[src/rtl/bt_cmd_parser.sv]
// Frame parser behind the Bluetooth UART receiver: SOF, code, length, payload, XOR checksum.
// Validated commands are held on cmd_* with a valid/ack handshake; errors are one-cycle pulses.
module bt_cmd_parser #(
    parameter int unsigned CLK_FREQ   = 50000000,
    parameter int unsigned TIMEOUT_MS = 10,
    parameter int unsigned MAX_LEN    = 4,
    parameter logic [7:0]  SOF        = 8'hAA
) (
    input  logic        clk,
    input  logic        reset,
    input  logic [7:0]  rx_data,
    input  logic        rx_ready,
    output logic        cmd_valid,
    input  logic        cmd_ack,
    output logic [7:0]  cmd_code,
    output logic [2:0]  cmd_len,
    output logic [31:0] cmd_payload,
    output logic        frame_err,
    output logic        timeout_err,
    output logic        overrun,
    output logic        busy
);

    localparam logic [31:0] TimeoutLimit = 32'(CLK_FREQ / 1000 * TIMEOUT_MS - 1);
    localparam logic [7:0]  MaxLenByte   = 8'(MAX_LEN);

    typedef enum logic [2:0] {
        StIdle,
        StCode,
        StLen,
        StPayload,
        StChk,
        StHold
    } state_e;

    state_e      state_q, state_d;
    logic        rx_ready_q, rx_ready_d;
    logic [7:0]  chk_q, chk_d;
    logic [31:0] cnt_q, cnt_d;
    logic [1:0]  idx_q, idx_d;
    logic [7:0]  code_q, code_d;
    logic [2:0]  len_q, len_d;
    logic [31:0] payload_q, payload_d;
    logic        cmd_valid_q, cmd_valid_d;
    logic        frame_err_q, frame_err_d;
    logic        timeout_err_q, timeout_err_d;
    logic        overrun_q, overrun_d;
    logic        busy_q, busy_d;

    logic        strobe;
    logic        timed;

    always_comb begin
        strobe        = rx_ready & ~rx_ready_q;
        timed         = state_q inside {StCode, StLen, StPayload, StChk};

        state_d       = state_q;
        rx_ready_d    = rx_ready;
        chk_d         = chk_q;
        idx_d         = idx_q;
        code_d        = code_q;
        len_d         = len_q;
        payload_d     = payload_q;
        cmd_valid_d   = cmd_valid_q;
        frame_err_d   = 1'b0;
        timeout_err_d = 1'b0;
        overrun_d     = 1'b0;

        // Counter clears on every byte and idles at zero outside the in-frame states,
        // so every state entry starts from zero.
        if (timed && !strobe) begin
            cnt_d = cnt_q + 32'd1;
        end else begin
            cnt_d = '0;
        end

        unique case (state_q)
            StIdle: begin
                if (strobe && rx_data == SOF) begin
                    state_d = StCode;
                end
            end
            StCode: begin
                if (strobe) begin
                    code_d  = rx_data;
                    chk_d   = rx_data;
                    state_d = StLen;
                end
            end
            StLen: begin
                if (strobe) begin
                    if (rx_data > MaxLenByte) begin
                        frame_err_d = 1'b1;
                        state_d     = StIdle;
                    end else begin
                        chk_d     = chk_q ^ rx_data;
                        len_d     = rx_data[2:0];
                        payload_d = '0;
                        idx_d     = '0;
                        state_d   = (rx_data == 8'd0) ? StChk : StPayload;
                    end
                end
            end
            StPayload: begin
                if (strobe) begin
                    payload_d[{idx_q, 3'b000} +: 8] = rx_data;
                    chk_d = chk_q ^ rx_data;
                    idx_d = idx_q + 2'd1;
                    if ({1'b0, idx_q} + 3'd1 == len_q) begin
                        state_d = StChk;
                    end
                end
            end
            StChk: begin
                if (strobe) begin
                    if (rx_data == chk_q) begin
                        cmd_valid_d = 1'b1;
                        state_d     = StHold;
                    end else begin
                        frame_err_d = 1'b1;
                        state_d     = StIdle;
                    end
                end
            end
            StHold: begin
                // Any byte arriving while a command is pending is lost, SOF included.
                if (strobe) begin
                    overrun_d = 1'b1;
                end
                if (cmd_valid_q && cmd_ack) begin
                    cmd_valid_d = 1'b0;
                    state_d     = StIdle;
                end
            end
            default: begin
                state_d = StIdle;
            end
        endcase

        // A byte in the terminal-count cycle was handled above and takes precedence.
        if (timed && !strobe && cnt_q == TimeoutLimit) begin
            timeout_err_d = 1'b1;
            state_d       = StIdle;
            cnt_d         = '0;
        end

        busy_d = (state_d != StIdle);
    end

    always_ff @(posedge clk) begin
        if (reset) begin
            state_q       <= StIdle;
            rx_ready_q    <= 1'b0;
            chk_q         <= '0;
            cnt_q         <= '0;
            idx_q         <= '0;
            code_q        <= '0;
            len_q         <= '0;
            payload_q     <= '0;
            cmd_valid_q   <= 1'b0;
            frame_err_q   <= 1'b0;
            timeout_err_q <= 1'b0;
            overrun_q     <= 1'b0;
            busy_q        <= 1'b0;
        end else begin
            state_q       <= state_d;
            rx_ready_q    <= rx_ready_d;
            chk_q         <= chk_d;
            cnt_q         <= cnt_d;
            idx_q         <= idx_d;
            code_q        <= code_d;
            len_q         <= len_d;
            payload_q     <= payload_d;
            cmd_valid_q   <= cmd_valid_d;
            frame_err_q   <= frame_err_d;
            timeout_err_q <= timeout_err_d;
            overrun_q     <= overrun_d;
            busy_q        <= busy_d;
        end
    end

    assign cmd_valid   = cmd_valid_q;
    assign cmd_code    = code_q;
    assign cmd_len     = len_q;
    assign cmd_payload = payload_q;
    assign frame_err   = frame_err_q;
    assign timeout_err = timeout_err_q;
    assign overrun     = overrun_q;
    assign busy        = busy_q;

endmodule

[config.mk]
export PLATFORM = ihp-sg13g2
export DESIGN_NAME = bt_cmd_parser
export DESIGN_NICKNAME = d
export VERILOG_FILES = /design/src/rtl/bt_cmd_parser.sv
export SDC_FILE = /design/constraint.sdc
export NUM_CORES = 1
export LEC_CHECK = 0
export BUFFER_PORTS_ARGS = -buffer_cell sg13g2_buf_2
export CORE_ASPECT_RATIO = 0.5
export CORE_MARGIN = 20
export CORE_UTILIZATION = 52
export DETAILED_ROUTE_END_ITERATION = 10
export PLACE_DENSITY = 0.77
export SLEW_MARGIN = 0
export SYNTH_ARGS = -nofsm -noshare
export SYNTH_HDL_FRONTEND = slang
export SYNTH_SLANG_ARGS = --single-unit
[constraint.sdc]
create_clock -name clk -period 1.42 [get_ports clk]
set_input_delay 0.142 -clock clk [delete_from_list [all_inputs] [get_ports clk]]
set_output_delay 0.142 -clock clk [all_outputs]
set_load 0.02 [all_outputs]
==> impl_metrics.py, run 1 <==
metrics = {
    "detailed_routing": {
        "ant_nets": 0,
        "vias": 4060,
        "highest_layer": "Metal4",
        "wirelength_um": 16600,
        "dr.first_iter.drc_count": 238,
        "via_per_inst": 5.54,
        "wl_per_cell_um": 22.7,
        "drc": 0,
        "route.metal3.wl_um": 6980,
        "firstDrtPassIters": 4,
        "metal2_length_um": 9330,
        "route.metal4.wl_um": 325,
    },
    "power_and_ir_drop": {
        "powerDensity_nw_per_um2": 573,
        "leakagePower_nw": 364,
        "internal-power_mw": 5.33,
        "ir_worst_vdd_uv": 7630,
        "power_frac_seq_pct": 57.6,
        "combPwrFrac_pct": 2.7,
        "p_sw_share_pct": 14.6,
        "total_power_mw": 6.24,
        "clockPowerShare_pct": 39.7,
        "p_sw_mw": 0.913,
    },
    "worst_setup_path": {
        "cp_slowest_cell": "nor4_1",
        "r2r_start": "state_q[1]$_SDFF_PP0_",
        "crit_chain": "buf_1 > buf_1 > nand2b_1 > nor4_1 > buf_1 > nand2_1 > nand3_1 > nor2b_1",
        "required_ns": 1.60,
        "crit_arrival_ns": 1.51,
        "crit_buf_inv": 3,
        "reg2reg_to": "state_q[0]$_SDFF_PP0_",
        "worstSetupPathType": "reg -> reg",
        "reg2reg_depth": 8,
        "path_common_cell": "buf_1",
        "crit_family": "simple AND/OR/NAND/NOR gates",
        "slowest_delay_ns": 0.27,
        "ff2ff_setup_slack_ns": 0.09,
        "cp-end-kind": "register",
        "worstSetupStartpointType": "register",
        "path_max_fanout": 5,
    },
    "synth": {
        "synth_warnings": 1,
        "synth_seq_cells": 94,
        "yosysSeqAreaShare_pct": 53.4,
        "syn_area_um2": 8630,
        "syn-instance-count": 517,
        "avgSynthCellArea_um2": 16.7,
        "synth.distinct_cells": 33,
        "yosys.area.top_type": "dfrbpq_1",
        "synth.top_cell.area_share_pct": 53.4,
        "synth.area.top_cells": "dfrbpq_1 53%, nand2_1 5.0%, nor2_1 4.5%, nand3_1 4.3%, xor2_1 3.5%",
    },
    "clocking": {
        "clock_tree.root_cell": "buf_8",
        "htreeDepth": 4,
        "cts_buffer_depth": 2,
        "clock_latency_ns": 0.30,
        "clk_pin_slew_ns": 0.03,
        "clkSinkCount": 94,
        "cts_buffers": 17,
        "cts_tree": "built",
    },
    "sta": {
        "finalCritPeriodShare_pct": 93.8,
        "drv_fanout": 1,
        "period_minus_slack_ns": 1.33,
        "max_freq_mhz": 750,
        "hold_violations": 0,
        "slew_viol_final": 0,
        "setup_viol": 0,
        "slew_headroom_pct": 87.9,
        "tns_ns": 0,
        "rsz0062_at_grt": "true",
        "tightest_slew_ns": 0.303,
        "setup_slack_ns": 0.0874,
        "finClkSkew_ns": 0.00897,
    },
    "global_routing": {
        "track_usage_pct": 7.82,
        "grt_pass1_wl_um": 26700,
        "antenna_found_initial": 0,
        "grt_start_max_net_pins": 17,
        "grt-ovfl-total": 0,
        "grt_pass1_vias": 4132,
    },
    "floorplanning": {
        "rows": 23,
        "die_height_um": 131,
        "die_w_um": 222,
        "tap_cells": 0,
        "start_util_pct": 54.5,
        "ios": 60,
        "dieArea_um2": 29100,
        "coreArea_um2": 15800,
    },
    "placement": {
        "place_ws_ns": 0.0301,
        "gp_congestion": 0.503,
        "hpwl_um": 12800,
        "port_buffers": 59,
    },
    "cells_and_area": {
        "final_nets": 745,
        "synthToLayoutAreaGrowth_pct": 26.2,
        "n_antenna_cell": 0,
        "drive_gt1_share_pct": 12.7,
        "final_cell_mix": "94 x dfrbpq_1, 94 x tiehi, 74 x buf_1, 64 x buf_2, 60 x nand2_1",
    },
    "status": {
        "run_status": "complete, but fails checks",
        "violations": "fanout limit",
    },
    "hold_path": {
        "min_from": "rx_ready",
        "worstHoldPathCells": 2,
        "hp-class": "in -> reg",
        "hold_path_end": "rx_ready_q$_SDFF_PP0_",
    },
    "job": {
        "drv_cap": 0,
    },
}
## what timing repair did
item,in CTS,in global routing
setup buffers,0,7
hold buffers,0,0
gates resized for setup,0,6
endpoints found under the setup margin,0,45
## layout make-up
class	instances	area, um2
Inverter	24	131
Timing Repair Buffer	138	1120
Clock buffer	17	749
Fill cell	773	4930
Clock inverter	2	10.9
Tie cell	94	682
Sequential cell	94	4600
Multi-Input combinational cell	364	3590
## Yosys cell counts
cell      number
a21o_1         3
or4_1          1
nor3_2         1
nor2_1        53
nand4_1       13
xnor2_1       18
nor2_2         1
o21ai_1       32
buf_4          4
buf_1         20
tiehi          1
nor4_2         3
and3_1         1
or2_1          1
nand3_1       41
a21oi_1       31
mux2_1         6
a21oi_2        1
inv_1         24
nand2_1       60
xor2_1        21
nand3b_1       2
nor2b_1       13
nor3_1         9
buf_8          2
buf_2          8
nand2b_1       8
dfrbpq_1      94
and4_1         5
nor4_1        10
and2_1         6
or3_1          3
a22oi_1       21
## sequential cells by signal, indices dropped and copies added (netlist names)
signal / cells
timeout_err: 1
overrun: 1
state_q: 3
idx_q: 2
cmd_code: 8
frame_err: 1
chk_q: 8
cnt_q: 32
cmd_valid: 1
rx_ready_q: 1
cmd_payload: 32
cmd_len: 3
busy: 1
## how the worst max path moves through the flow
stage,startpoint,end,slack (ns),cells past startpoint
final,state_q[1]$_SDFF_PP0_,state_q[0]$_SDFF_PP0_,0.09,8
after global routing,cnt_q[0]$_SDFF_PP0_,cnt_q[12]$_SDFF_PP0_,-0.01,7
after CTS,cnt_q[0]$_SDFF_PP0_,cnt_q[12]$_SDFF_PP0_,0.007,7
after detailed placement,cnt_q[0]$_SDFF_PP0_,cnt_q[12]$_SDFF_PP0_,0.03,7
after global placement,rx_data[7],state_q[0]$_SDFF_PP0_,0.06,9
after floorplan,cnt_q[3]$_SDFF_PP0_,cnt_q[31]$_SDFF_PP0_,0.07,7
## through the flow
stage               cell area [um2]  cells  util [%]  hold WS [ns]
floorplan                      9300    610         -         0.232
global placement              10000    707      63.5         0.283
detailed placement            10000    707      63.5         0.287
CTS                           10800    726      68.3       0.00231
global route                  10900    733      68.8        0.0161
finish                        10900    733      68.8        0.0165
## routing by layer
metal	global-route usage [%]	vias to the layer above
Metal4	0	0
Metal5	0	-
Metal3	12.3	71
Metal2	19.8	1809
Metal1	-	2180
## kinds of logic after synthesis
family	share of synthesized area (%)
buffers and inverters	5.26
AO/OA/AOI/OAI	9.88
XOR/XNOR	6.56
flip-flops	53.4
other	0.0841
multiplexers	1.26
AND/OR/NAND/NOR	23.6
## power by group through the flow
stage               combinational, mW  clock, mW  sequential [mW]
detailed placement              0.160          0             3.63
global placement                0.158          0             3.63
floorplan                       0.103          0             3.63
global route                    0.188       2.61             3.59
CTS                             0.161       2.52             3.59
finish                          0.168       2.48             3.59
Power figures use the tool's default switching activity.
==> run 2, diff against run 1 <==
--- a/config.mk
+++ b/config.mk
@@ -8,9 +8,10 @@
 export BUFFER_PORTS_ARGS = -buffer_cell sg13g2_buf_2
 export CORE_ASPECT_RATIO = 0.5
 export CORE_MARGIN = 20
-export CORE_UTILIZATION = 52
+export CORE_UTILIZATION = 55
+export CTS_CLUSTER_SIZE = 5
 export DETAILED_ROUTE_END_ITERATION = 10
-export PLACE_DENSITY = 0.77
+export PLACE_DENSITY = 0.78
 export SLEW_MARGIN = 0
 export SYNTH_ARGS = -nofsm -noshare
 export SYNTH_HDL_FRONTEND = slang
==> constraint.sdc (replaced) <==
create_clock -name clk -period 1.3 [get_ports clk]
set_input_delay 0.13 -clock clk [delete_from_list [all_inputs] [get_ports clk]]
set_output_delay 0.13 -clock clk [all_outputs]
set_load 0.02 [all_outputs]
==> impl_metrics.py, run 2 (synthesis results as in run 1) <==
metrics = {
    "power_and_ir_drop": {
        "clockPowerShare_pct": 39.5,
        "p_sw_share_pct": 14.5,
        "internal-power_mw": 5.83,
        "leakagePower_nw": 285,
        "total_power_mw": 6.82,
        "ir_worst_vdd_uv": 33000,
        "power_frac_seq_pct": 57.6,
        "p_sw_mw": 0.988,
        "powerDensity_nw_per_um2": 603,
        "combPwrFrac_pct": 3.0,
    },
    "floorplanning": {
        "ios": 60,
        "die_w_um": 217,
        "tap_cells": 0,
        "coreArea_um2": 14700,
        "rows": 22,
        "dieArea_um2": 27900,
        "start_util_pct": 58.7,
        "die_height_um": 129,
    },
    "sta": {
        "finClkSkew_ns": 0.00785,
        "tightest_slew_ns": 0.292,
        "slew_headroom_pct": 88.3,
        "slew_viol_final": 0,
        "hold_slack_ns": 0.104,
        "period_minus_slack_ns": 1.29,
        "max_freq_mhz": 774,
        "setup_slack_ns": 0.00794,
        "setup_viol": 0,
        "rsz0062_at_grt": "true",
        "hold_violations": 0,
        "tns_ns": 0,
        "finalCritPeriodShare_pct": 99.4,
        "drv_fanout": 1,
    },
    "worst_setup_path": {
        "worstSetupPathType": "reg -> reg",
        "crit_chain": "and4_1 > buf_1 > buf_1 > buf_1 > buf_1 > buf_1 > buf_1 > buf_1 > buf_1 > buf_1 > buf_1 > xnor2_1 > nor2_1",
        "crit_arrival_ns": 1.47,
        "cp_slowest_cell": "dfrbpq_1",
        "required_ns": 1.48,
        "path_max_fanout": 3,
        "crit_buf_inv": 10,
        "cp-end-kind": "register",
        "path_common_cell": "buf_1",
        "worstSetupStartpointType": "register",
        "crit_family": "buffers and inverters",
        "slowest_delay_ns": 0.18,
    },
    "clocking": {
        "cts_tree": "built",
        "clock_latency_ns": 0.30,
        "cts_buffers": 17,
        "clkSinkCount": 94,
        "cts_buffer_depth": 2,
        "clock_tree.root_cell": "buf_8",
        "clk_pin_slew_ns": 0.03,
        "htreeDepth": 4,
    },
    "detailed_routing": {
        "drc": 0,
        "vias": 4195,
        "via_per_inst": 5.48,
        "wl_per_cell_um": 22.3,
        "wirelength_um": 17000,
        "dr.first_iter.drc_count": 232,
        "firstDrtPassIters": 4,
        "ant_nets": 0,
    },
    "placement": {
        "hpwl_um": 13100,
        "dp.cells": 722,
        "gp_congestion": 0.509,
        "placed_area_um2": 10200,
        "port_buffers": 59,
        "place_ws_ns": -0.0492,
    },
    "global_routing": {
        "antenna_found_initial": 0,
        "grt-ovfl-total": 0,
        "grt_start_max_net_pins": 17,
        "track_usage_pct": 8.38,
        "grt_pass1_wl_um": 26800,
        "grt_pass1_vias": 4220,
    },
    "cells_and_area": {
        "fin_util_pct": 77.0,
        "synthToLayoutAreaGrowth_pct": 31.1,
        "finalNonFillerCells": 765,
        "final_cell_mix": "94 x tiehi, 93 x dfrbpq_1, 85 x buf_1, 72 x buf_2, 58 x nand2_1",
        "final_common_cell": "tiehi",
        "final_nets": 777,
        "drive_gt1_share_pct": 15.8,
        "n_antenna_cell": 0,
        "final_area_um2": 11300,
    },
    "hold_path": {
        "hp-class": "in -> reg",
    },
    "status": {
        "run_status": "complete, but fails checks",
        "violations": "fanout limit",
    },
    "job": {
        "drv_cap": 0,
    },
}
-- run 2: cell types whose count changed in the layout (fill, tap and decap cells not counted), sizes merged --
cell	delta
dlygate4sd3	+1
buf	+31
-- run 2: timing repair --
| action | in CTS | in global routing |
|---|---|---|
| setup endpoints to repair | 7 | 75 |
| resized for setup | 2 | 21 |
| hold buffers | 1 | 0 |
| pin swaps | 2 | 22 |
| setup buffers | 2 | 22 |
| hold endpoints to repair | 1 | 0 |
-- run 2: power by group through the flow --
stage               clock, mW  sequential (mW)  combinational (mW)
floorplan                   0             3.96               0.113
global placement            0             3.96               0.183
detailed placement          0             3.96               0.186
CTS                      2.73             3.93               0.189
global route             2.84             3.92               0.227
finish                   2.69             3.93               0.202
-- run 2: tightest hold or removal path: stages --
cell	delay, ns
buf_2	0.07
nand2b_1	0.11
nor4_1	0.07
-- run 2: path summary, 6_finish.rpt --
check / from / endpoint / slack (ns) / depth (start not counted)
setup / recovery: cnt_q[3]$_SDFF_PP0_ / cnt_q[4]$_SDFF_PP0_ / 0.008 / 13
hold / removal: rx_ready / overrun$_SDFF_PP0_ / 0.10 / 3
setup reg to reg: cnt_q[3]$_SDFF_PP0_ / cnt_q[4]$_SDFF_PP0_ / 0.008 / 13
hold reg to reg: cmd_payload[5]$_SDFFE_PP0P_ / cmd_payload[5]$_SDFFE_PP0P_ / 0.29 / 2
-- run 2: layer usage --
| metal | routed length, um | track usage, % | part of all wire [%] | vias up |
|---|---|---|---|---|
| Metal5 | 0 | 0 | 0 | - |
| Metal4 | 799 | 0.200 | 4.7 | 0 |
| Metal3 | 7230 | 13.0 | 42 | 134 |
| Metal2 | 9010 | 21.5 | 53 | 1821 |
| Metal1 | - | - | - | 2240 |
-- run 2: cell type report --
type | count | area [um2]
multi-input combinational | 364 | 3630
sequential | 94 | 4610
inverter | 24 | 131
timing repair buffer | 170 | 1500
tie | 94 | 682
clock inverter | 2 | 10.9
fill | 613 | 3380
clock buffer | 17 | 749
